`src/rtl/column_stream_sel_pkg.sv`:
```
// Shared definitions for the column streamer: FSM state encoding and the
// default geometry of the column buffer.
package column_stream_sel_pkg;

    localparam int DEF_COL_W    = 99;
    localparam int DEF_NUM_COLS = 4;

    typedef enum logic {
        IDLE   = 1'b0,
        STREAM = 1'b1
    } state_e;

endpackage

```
`src/rtl/column_mux_n.sv`:
```
// Combinational NUM_COLS:1 column selector. An index beyond the last column
// selects all-zero data.
module column_mux_n
    import column_stream_sel_pkg::*;
#(
    parameter int COL_W    = DEF_COL_W,
    parameter int NUM_COLS = DEF_NUM_COLS
) (
    input  logic [NUM_COLS*COL_W-1:0]     cols_i,
    input  logic [$clog2(NUM_COLS)-1:0]   sel_i,
    output logic [COL_W-1:0]              col_o
);

    localparam int SEL_W = $clog2(NUM_COLS);

    // NOTE: the default assignment ahead of the loop keeps this block free of latches.
    always_comb begin
        col_o = '0;
        for (int k = 0; k < NUM_COLS; k++) begin
            if (sel_i == SEL_W'(k)) begin
                col_o = cols_i[k*COL_W +: COL_W];
            end
        end
    end

endmodule

```
`src/rtl/column_stream_sel.sv`:
```
// Captures a set of NUM_COLS columns on load and streams them one per
// accepted beat, starting at a chosen column and wrapping around.
module column_stream_sel
    import column_stream_sel_pkg::*;
#(
    parameter int COL_W    = DEF_COL_W,
    parameter int NUM_COLS = DEF_NUM_COLS
) (
    input  logic                          clk,
    input  logic                          rst_n,
    input  logic                          load,
    input  logic [NUM_COLS*COL_W-1:0]     data_in,
    input  logic [$clog2(NUM_COLS)-1:0]   start_col,
    input  logic                          ready_in,
    output logic [COL_W-1:0]              data_out,
    output logic [$clog2(NUM_COLS)-1:0]   col_idx,
    output logic                          valid_out,
    output logic                          last,
    output logic                          busy,
    output logic                          done
);

    localparam int                SEL_W     = $clog2(NUM_COLS);
    localparam logic [SEL_W-1:0]  LAST_IDX  = SEL_W'(NUM_COLS - 1);
    localparam logic [SEL_W:0]    NUM_COLS_X = (SEL_W + 1)'(NUM_COLS);

    state_e                       state_q;
    logic [NUM_COLS*COL_W-1:0]    cols_q;
    logic [SEL_W-1:0]             idx_q;
    logic [SEL_W-1:0]             beat_q;
    logic                         done_q;

    logic [SEL_W-1:0]             start_idx;
    logic [SEL_W-1:0]             next_idx;
    logic                         streaming;
    logic                         last_beat;

    // Out-of-range start columns restart the set at column 0.
    assign start_idx = ({1'b0, start_col} < NUM_COLS_X) ? start_col : '0;
    assign next_idx  = (idx_q == LAST_IDX) ? '0 : idx_q + SEL_W'(1);
    assign streaming = (state_q == STREAM);
    assign last_beat = streaming && (beat_q == LAST_IDX);

    assign valid_out = streaming;
    assign busy      = streaming;
    assign last      = last_beat;
    assign col_idx   = idx_q;
    assign done      = done_q;

    column_mux_n #(
        .COL_W    (COL_W),
        .NUM_COLS (NUM_COLS)
    ) u_mux (
        .cols_i (cols_q),
        .sel_i  (idx_q),
        .col_o  (data_out)
    );

    // NOTE: column storage is reset along with the control state so the
    // visible data returns to zero the moment reset asserts.
    always_ff @(posedge clk or negedge rst_n) begin
        if (!rst_n) begin
            state_q <= IDLE;
            cols_q  <= '0;
            idx_q   <= '0;
            beat_q  <= '0;
            done_q  <= 1'b0;
        end else begin
            // NOTE: non-blocking assignments throughout; every register samples pre-edge values.
            done_q <= 1'b0;
            case (state_q)
                IDLE: begin
                    if (load) begin
                        cols_q  <= data_in;
                        idx_q   <= start_idx;
                        beat_q  <= '0;
                        state_q <= STREAM;
                    end
                end
                STREAM: begin
                    if (ready_in) begin
                        if (last_beat) begin
                            done_q <= 1'b1;
                            // A load on the final transfer chains the next set with no bubble.
                            if (load) begin
                                cols_q <= data_in;
                                idx_q  <= start_idx;
                                beat_q <= '0;
                            end else begin
                                state_q <= IDLE;
                            end
                        end else begin
                            idx_q  <= next_idx;
                            beat_q <= beat_q + SEL_W'(1);
                        end
                    end
                end
                default: state_q <= IDLE;
            endcase
        end
    end

endmodule

```
`config.mk`:
```
export PLATFORM = ihp-sg13g2
export DESIGN_NAME = column_stream_sel
export DESIGN_NICKNAME = d
export VERILOG_FILES = /design/src/rtl/column_stream_sel_pkg.sv /design/src/rtl/column_mux_n.sv /design/src/rtl/column_stream_sel.sv
export SDC_FILE = /design/constraint.sdc
export NUM_CORES = 1
export LEC_CHECK = 0
export BUFFER_PORTS_ARGS = -buffer_cell sg13g2_buf_2
export CORE_ASPECT_RATIO = 2
export CORE_UTILIZATION = 40
export DETAILED_ROUTE_END_ITERATION = 7
export SLEW_MARGIN = 20
export SYNTH_ARGS = -nofsm -noshare
export SYNTH_HDL_FRONTEND = slang
export SYNTH_SLANG_ARGS = --single-unit
```
`constraint.sdc`:
```
create_clock -name clk -period 2 [get_ports clk]
set_input_delay 0.4 -clock clk [delete_from_list [all_inputs] [get_ports clk]]
set_output_delay 0.4 -clock clk [all_outputs]
set_load 0.005 [all_outputs]
```
==> run metrics, run 1 <==
DR DRC count 0; Filler Cell Count 4,344; worst min path class input port to flip-flop; HPWL after DPL 57.5 mm; worst skew pair latency 0.28 ns; n_taps 0; area of the core 82,100 sq um; top post-synthesis cells by count dfrbpq_1, mux2_1, mux4_1, buf_16, buf_2; row count 107; syn nets 1,402; FF/Latch Area 19,700 sq um; clock buffer depth 3; DIE HEIGHT 442 um; CP Cell Sequence buf_2 > buf_1 > mux4_1 > buf_2; ys flop type dfrbpq_1; initial antenna violation count 0; final setup fails 0; period utilization 0.898; Max Clock Freq 557 MHz; Reg clk slew, reported paths 0.03 ns; Crit-path slowest cell mux4_1; status finished, final reports clean; Cells after DPL 1,636; CP Launch Type flip-flop; Crit Path Class flip-flop to output pin; Final min period 1.80 ns; Critical Path RT 1.60 ns; post-layout util 0.492; Max IR drop VDD 10,100 uV; Final Hold Fails 0; sequential area share after synthesis 0.595; Final nets 2,100; leakage power 2960 nW; first-pass GRT wire length 101 mm; Slew @ Worst Pin 0.361 ns; crit path DAT 1.40 ns; routability congestion estimate 0.608; total negative slack 0 ns; most numerous cell in the Yosys netlist dfrbpq_1; Final Max Tran Viols 0; CTS-repair resized insts 0; Synth area leaders dfrbpq_1, mux2_1, mux4_1, buf_16, buf_8; max-fanout violation count 0; Multi-input gate area 11,300 sq um; critical path's largest stage delay 0.31 ns; Top delay family on crit path buffers and inverters; mapped cell area 33,100 sq um; gr usage total 0.0854; DRT iter0 DRCs 422; total of max-cap violations 0; Initial DRT Pass Iterations 4; largest net degree at the start of global routing 9; Initial Utilization 0.403; H-tree lvl count 3; Antenna Violating Nets Remaining 0; die width 238 um; CTS tree done; Vias 10,700; Hold-fix buffers, CTS 0; die area 105,000 sq um; Slew headroom 0.856; Post-Layout Cell Count 1,702; unrepaired setup endpoints after global routing no; Area growth syn-to-layout 22.0%; share of the synthesized area in the top cell type 0.595; YS warnings 1; share of layout cells above drive strength 1 0.374; ant diodes 0; CTS root buffer buf_16; vias in the first global route 12,500; pwr dens 857 nW/um^2; clk_skew 0.0101 ns; DRT Wirelength 69.6 mm; Post-Syn Instances 1,000; CP max FO 8; PnR worst setup slack 0.204 ns; Via density 6.29; post-synth top area cell dfrbpq_1; Yosys reg bits 402; buffers added on ports 506; Num Clock Sinks 402; CP Buf/Inv Count 3; # Post-CTS Setup Buffers 0; wire per inst 40.9 um; Setup Slack @ Placement 0.252 ns; total gr overflow 0; Cell variety after synth 25; Critical Path Most Common Cell buf_2; Critical Path End Type output pin; num ports 507; TritonCTS Buffers 60; Avg Synthesized Cell Area 33.1 sq um
==> layout by cell type, fill, tap and decap left out, types with 2 or more instances in the layout <==
master,synthesis,layout
nand3_1,2,2
nand2_1,4,4
buf_2,11,547
a21oi_1,5,5
nor3_1,2,2
and2_1,2,2
buf_4,6,6
buf_8,8,15
inv_1,2,2
mux4_1,99,99
buf_1,8,138
nand2b_1,4,4
buf_16,38,67
dfrbpq_1,402,402
mux2_1,397,397
==> flip-flops by register name (all words and copies together), names as in the netlist <==
signal,flops
col_idx,2
done,1
cols_q,396
busy,1
beat_q,2
==> metal layers <==
metal   GRT usage  wire length (um)  share of wire
Metal2      0.212             37500           0.54
Metal3      0.136             31500           0.45
Metal4    0.00107               611         0.0088
Metal5          0                 0              0
==> worst register-to-register path, stage by stage (launching register included) <==
cell and delay, ns:
dfrbpq_1 0.23, nand3_1 0.11, a21oi_2 0.18, buf_16 0.13, buf_8 0.08, buf_8 0.08
buf_2 0.08, buf_1 0.22, mux2_1 0.22
==> through the flow <==
stage | power, mW | instance area, sq um | hold slack [ns]
after global routing | 36.0 | 40400 | 0.228
after floorplan | 24.4 | 33100 | 0.294
after detailed placement | 27.7 | 37400 | 0.310
after CTS | 34.9 | 40400 | 0.227
final | 34.6 | 40400 | 0.303
after global placement | 27.5 | 37400 | 0.308
==> logic make-up (layout without fill, tap and decap cells) <==
| family | after synthesis | after routing | share of synthesized area |
|---|---|---|---|
| buf+inv | 73 | 775 | 0.0655 |
| simple gates | 19 | 19 | 0.00520 |
| xor+xnor | 1 | 1 | 0.000438 |
| flops | 402 | 402 | 0.595 |
| compound gates | 9 | 9 | 0.00279 |
| mux | 496 | 496 | 0.331 |
==> power breakdown <==
group          total [mW]  switching [mW]  internal [mW]
sequential           17.8            1.37           16.4
clock                7.15            2.36           4.79
combinational        9.68            3.35           6.33
==> path summary, 6_finish.rpt <==
kind                                         startpoint                 endpoint  slack, ns  depth (start not counted)
worst max-delay path             col_idx[0]$_DFFE_PN0P_             data_out[52]       0.20                          4
worst min-delay path                       data_in[282]  cols_q[282]$_DFFE_PN0P_       0.30                          2
worst max register to register    beat_q[0]$_DFFE_PN0P_   cols_q[22]$_DFFE_PN0P_       0.55                          8
worst min register to register  cols_q[317]$_DFFE_PN0P_  cols_q[317]$_DFFE_PN0P_       0.31                          1
max in group asynchronous                         rst_n  cols_q[143]$_DFFE_PN0P_       0.93                          4
min in group asynchronous                         rst_n   cols_q[61]$_DFFE_PN0P_       0.53                          2
==> area by class of cell <==
cell class	count	share of cell area
sequential	402	0.487
timing repair buffer	707	0.160
clock buffer	66	0.0741
inverter	2	0.000269
multi-input combinational	525	0.279
(Power assumes the default switching activity.)
==> run 2: changes to the inputs <==
--- a/config.mk
+++ b/config.mk
@@ -6,8 +6,9 @@
 export NUM_CORES = 1
 export LEC_CHECK = 0
-export BUFFER_PORTS_ARGS = -buffer_cell sg13g2_buf_2
+export BUFFER_PORTS_ARGS = -buffer_cell sg13g2_buf_4
 export CORE_ASPECT_RATIO = 2
-export CORE_UTILIZATION = 40
+export CORE_UTILIZATION = 50
 export DETAILED_ROUTE_END_ITERATION = 7
+export PLACE_DENSITY = 0.77
 export SLEW_MARGIN = 20
 export SYNTH_ARGS = -nofsm -noshare
==> constraint.sdc (replaced) <==
create_clock -name clk -period 2 [get_ports clk]
set_input_delay 0.4 -clock clk [delete_from_list [all_inputs] [get_ports clk]]
set_output_delay 0.4 -clock clk [all_outputs]
set_load 0.1 [all_outputs]
==> run 2 against run 1 <==
Effect of this change:
- hold slack improved by 0.0076 ns
- register-to-register slack worse by 0.15 ns
- critical endpoint is now data_out[9]
- critical path depth unchanged
- non-clock buffer count increased by 5
- fmax shrank 2.7%
- first-iteration DRC count is 28% higher
- routed wire length increased by 0.55%
- global-route usage rose by 2.0 points
==> run metrics, run 2 (synthesis results as in run 1) <==
status finished, final reports clean; period utilization 0.923 (+0.0251); crit path DAT 1.45 ns (+0.05 ns); Num Clock Sinks 402 (unchanged); Antenna Violating Nets Remaining 0 (unchanged); buffers added on ports 506 (unchanged); gr usage total 0.106 (+0.0204); wire per inst 41.0 um (+0.26%); clock buffer depth 3 (unchanged); Final nets 2,105 (+0.24%); routability congestion estimate 0.625 (+2.8%); Via density 6.32 (+0.50%); max-fanout violation count 0 (unchanged); Post-Layout Cell Count 1,707 (+0.29%); total gr overflow 0 (unchanged); die width 217 um (-9.0%); die area 86,600 sq um (-18%); Crit Path Class flip-flop to output pin; total of max-cap violations 0 (unchanged); area of the core 65,200 sq um (-21%); Area growth syn-to-layout 30.1%; most flop-heavy register cols_q; final setup fails 0 (unchanged); Initial Utilization 0.508 (+0.105); commonest non-fill, non-tap cell in the layout buf_4; DR DRC count 0 (unchanged); num ports 507 (unchanged); worst skew pair latency 0.28 ns (about the same); Placed Area 40,100 sq um (+7.2%); # Post-CTS Setup Buffers 0 (unchanged); Metal3 wire length 31.6 mm (+0.47%); worst min path class input port to flip-flop; CP max FO 8 (unchanged); Max Clock Freq 542 MHz (-2.7%); Critical Path End Type output pin; clk_skew 0.00384 ns (-0.00628 ns); most frequent cells in the layout buf_4, dfrbpq_1, mux2_1, buf_1, mux4_1; H-tree lvl count 3 (unchanged); TritonCTS Buffers 60 (unchanged); DIE HEIGHT 399 um (-9.7%); Reg clk slew, reported paths 0.02 ns (about the same); Critical Path RT 1.60 ns (about the same); vias in the first global route 12,500 (+0.072%); total negative slack 0 ns (unchanged); Vias 10,800 (+0.79%); share of layout cells above drive strength 1 0.363 (-0.0111); Metal4 wire len 879 um (+44%); initial antenna violation count 0 (unchanged); CTS root buffer buf_16; Initial DRT Pass Iterations 4 (unchanged); row count 95 (-11%); DRT iter0 DRCs 542 (+28%); DRT Wirelength 70.0 mm (+0.55%); ant diodes 0 (unchanged); n_taps 0 (unchanged); Final Max Tran Viols 0 (unchanged); Slew @ Worst Pin 0.288 ns (-0.0730 ns); max FFs per register 396 (unchanged); Cells after DPL 1,641 (+0.31%); CTS tree done; Hold Worst Slack 0.311 ns (+0.00758 ns); largest net degree at the start of global routing 9 (unchanged); CTS-repair resized insts 0 (unchanged); Metal2 Routed Length 37.5 mm (about the same); Final Hold Fails 0 (unchanged); first-pass GRT wire length 103 mm (+1.9%); Final min period 1.85 ns (+0.0501 ns); CP Launch Type flip-flop; Slew headroom 0.885 (+0.0291); unrepaired setup endpoints after global routing no; HPWL after DPL 57.4 mm (-0.30%); design area 43,100 sq um (+6.6%); Hold-fix buffers, CTS 0 (unchanged)
run 2: cell types whose count changed in the layout (fill, tap and decap cells not counted), sizes merged:
cell / before / now
buf: 773 / 778
run 2: layout make-up:
class | count | area [sq um]
fill | 2737 | 22100
sequential | 402 | 19700
multi-input combinational | 525 | 11300
timing repair buffer | 712 | 9130
clock buffer | 66 | 2990
inverter | 2 | 10.9
run 2: final timing paths:
path | slack (ns) | cells after the start | end | startpoint
max | 0.15 | 4 | data_out[9] | col_idx[0]$_DFFE_PN0P_
min | 0.31 | 2 | cols_q[293]$_DFFE_PN0P_ | data_in[293]
max reg2reg | 0.40 | 7 | cols_q[394]$_DFFE_PN0P_ | beat_q[0]$_DFFE_PN0P_
min reg2reg | 0.31 | 1 | cols_q[311]$_DFFE_PN0P_ | cols_q[311]$_DFFE_PN0P_
max in group asynchronous | 0.99 | 4 | cols_q[252]$_DFFE_PN0P_ | rst_n
min in group asynchronous | 0.47 | 2 | cols_q[145]$_DFFE_PN0P_ | rst_n
run 2: critical path, cell delays in order (launching register included):
cell and delay [ns]:
dfrbpq_1 0.25, buf_2 0.17, buf_2 0.25, mux4_1 0.33
buf_4 0.16
run 2: metrics by stage:
| stage | util | setup slack [ns] |
|---|---|---|
| 6_report | 0.661 | 0.154 |
| 5_1_grt | 0.661 | 0.0306 |
| 4_1_cts | 0.661 | 0.0834 |
| 3_5_place_dp | 0.615 | 0.124 |
| 3_3_place_gp | 0.615 | 0.409 |
| 2_1_floorplan | - | 0.173 |
run 2: layer usage:
| layer | track usage | vias up | part of all wire |
|---|---|---|---|
| Metal2 | 0.265 | 5087 | 0.54 |
| Metal5 | 0 | - | 0 |
| Metal4 | 0.00121 | 0 | 0.013 |
| Metal3 | 0.167 | 85 | 0.45 |
| Metal1 | - | 5622 | - |
Power of run 2 is left out: the tool's default activity adds up to more than one toggle a clock period on the data nets, which glitch-free logic cannot reach.
==> run 3: changes to the inputs <==
Settings changed: PLACE_DENSITY 0.77 to 0.79.
==> run 3 against run 2 <==
Effect of this change:
- die area is the same
- non-clock buffer count shrank 6
- design area is essentially flat
- sequential cell count is the same
- via count grew 0.41%
- fmax grew 1.7%
- routed wire length grew 0.53%
- critical path depth is the same
- clock skew grew 0.0050 ns
==> run metrics, run 3 (synthesis results as in run 1) <==
# Post-CTS Setup Buffers 0 (unchanged); Final Hold Fails 0 (unchanged); Final min period 1.82 ns (-0.0310 ns); Final Max Tran Viols 0 (unchanged); Reg clk slew, reported paths 0.02 ns (about the same); worst skew pair latency 0.29 ns (about the same); CTS-repair resized insts 0 (unchanged); most flop-heavy register cols_q; Slew @ Worst Pin 0.268 ns (-0.0202 ns); die area 86,600 sq um (unchanged); Critical Path Most Common Cell buf_4; total gr overflow 0 (unchanged); Initial DRT Pass Iterations 4 (unchanged); wire per inst 41.4 um (+0.89%); clock buffer depth 3 (unchanged); max FFs per register 396 (unchanged); max-fanout violation count 0 (unchanged); n_taps 0 (unchanged); CP max FO 8 (unchanged); Hold Worst Slack 0.301 ns (-0.0103 ns); area of the core 65,200 sq um (unchanged); CTS root buffer buf_16; Critical Path End Type output pin; Crit-path slowest cell dfrbpq_1; Cells after DPL 1,635 (-0.37%); crit path DAT 1.42 ns (-0.03 ns); largest net degree at the start of global routing 9 (unchanged); Slew headroom 0.893 (+0.00807); critical path's largest stage delay 0.34 ns (about the same); H-tree lvl count 3 (unchanged); DRT Wirelength 70.4 mm (+0.53%); initial antenna violation count 0 (unchanged); HPWL after DPL 57.5 mm (+0.32%); Max Clock Freq 551 MHz (+1.7%); total negative slack 0 ns (unchanged); most frequent cells in the layout buf_4, dfrbpq_1, mux2_1, buf_1, mux4_1; total of max-cap violations 0 (unchanged); TritonCTS Buffers 60 (unchanged); Metal2 Routed Length 38.1 mm (+1.5%); commonest non-fill, non-tap cell in the layout buf_4; first-pass GRT wire length 103 mm (+0.15%); die width 217 um (unchanged); CTS tree done; Via density 6.37 (+0.76%); r2r setup slk 0.60 ns (+0.20 ns); gr usage total 0.107 (+0.000743); worst min path class input port to flip-flop; vias in the first global route 12,400 (-0.97%); final setup fails 0 (unchanged); buffers added on ports 506 (unchanged); routability congestion estimate 0.623 (-0.38%); share of layout cells above drive strength 1 0.364 (+0.00187); Area growth syn-to-layout 30.0% (about the same); DR DRC count 0 (unchanged); Hold-fix buffers, CTS 0 (unchanged); Critical Path RT 1.60 ns (about the same); Antenna Violating Nets Remaining 0 (unchanged); Metal4 wire len 554 um (-37%); Final nets 2,099 (-0.29%); DRT iter0 DRCs 488 (-10%); CP Buf/Inv Count 3 (unchanged); Top delay family on crit path buffers and inverters; Crit Path Class flip-flop to output pin; unrepaired setup endpoints after global routing no; CP Launch Type flip-flop; CP Cell Sequence buf_4 > buf_1 > mux4_1 > buf_4; ant diodes 0 (unchanged); Vias 10,800 (+0.41%); row count 95 (unchanged); status finished, final reports clean; num ports 507 (unchanged); Post-Layout Cell Count 1,701 (-0.35%); Metal3 wire length 31.8 mm (+0.45%); DIE HEIGHT 399 um (unchanged); Num Clock Sinks 402 (unchanged); clk_skew 0.00886 ns (+0.00502 ns); period utilization 0.908 (-0.0155); Initial Utilization 0.508 (unchanged)
[run 3: final cells by class]
class                   count  area, sq um
flip-flops and latches    402        19700
repair buffers            706         9110
inverters                   2         10.9
clock buffers              66         2990
fillers                  2675        22100
multi-input cells         525        11300
[run 3: layer usage]
layer   track usage  part of all wire  vias up
Metal5            0                 0        -
Metal1            -                 -     5601
Metal2        0.269              0.54     5173
Metal3        0.167              0.45       64
Metal4            0            0.0079        0
[run 3: path summary, 6_finish.rpt]
check / startpoint / to / cells past startpoint
setup / recovery: col_idx[1]$_DFFE_PN0P_ / data_out[60] / 4
hold / removal: ready_in / done$_DFF_PN0_ / 2
setup reg to reg: beat_q[0]$_DFFE_PN0P_ / cols_q[110]$_DFFE_PN0P_ / 6
hold reg to reg: cols_q[131]$_DFFE_PN0P_ / cols_q[131]$_DFFE_PN0P_ / 1
max in group asynchronous: rst_n / cols_q[268]$_DFFE_PN0P_ / 5
min in group asynchronous: rst_n / cols_q[278]$_DFFE_PN0P_ / 3
[run 3: per-stage QoR]
step | instance area [sq um] | utilization | setup slack, ns
floorplan | 33100 | - | 0.173
global placement | 40100 | 0.615 | 0.392
detailed placement | 40100 | 0.615 | 0.369
CTS | 43100 | 0.661 | 0.0160
finish | 43100 | 0.661 | 0.185
global route | 43100 | 0.661 | 0.0292
[run 3: worst register-to-register path, delay by kind of cell, from the launching register on]
family | cells | stage delay [ns]
DFF | 1 | 0.23
AOI/OAI and AO/OA | 1 | 0.14
buffers and inverters | 3 | 0.57
muxes | 1 | 0.23
and+or+nand+nor | 1 | 0.11
Power of run 3 is left out for the same reason.
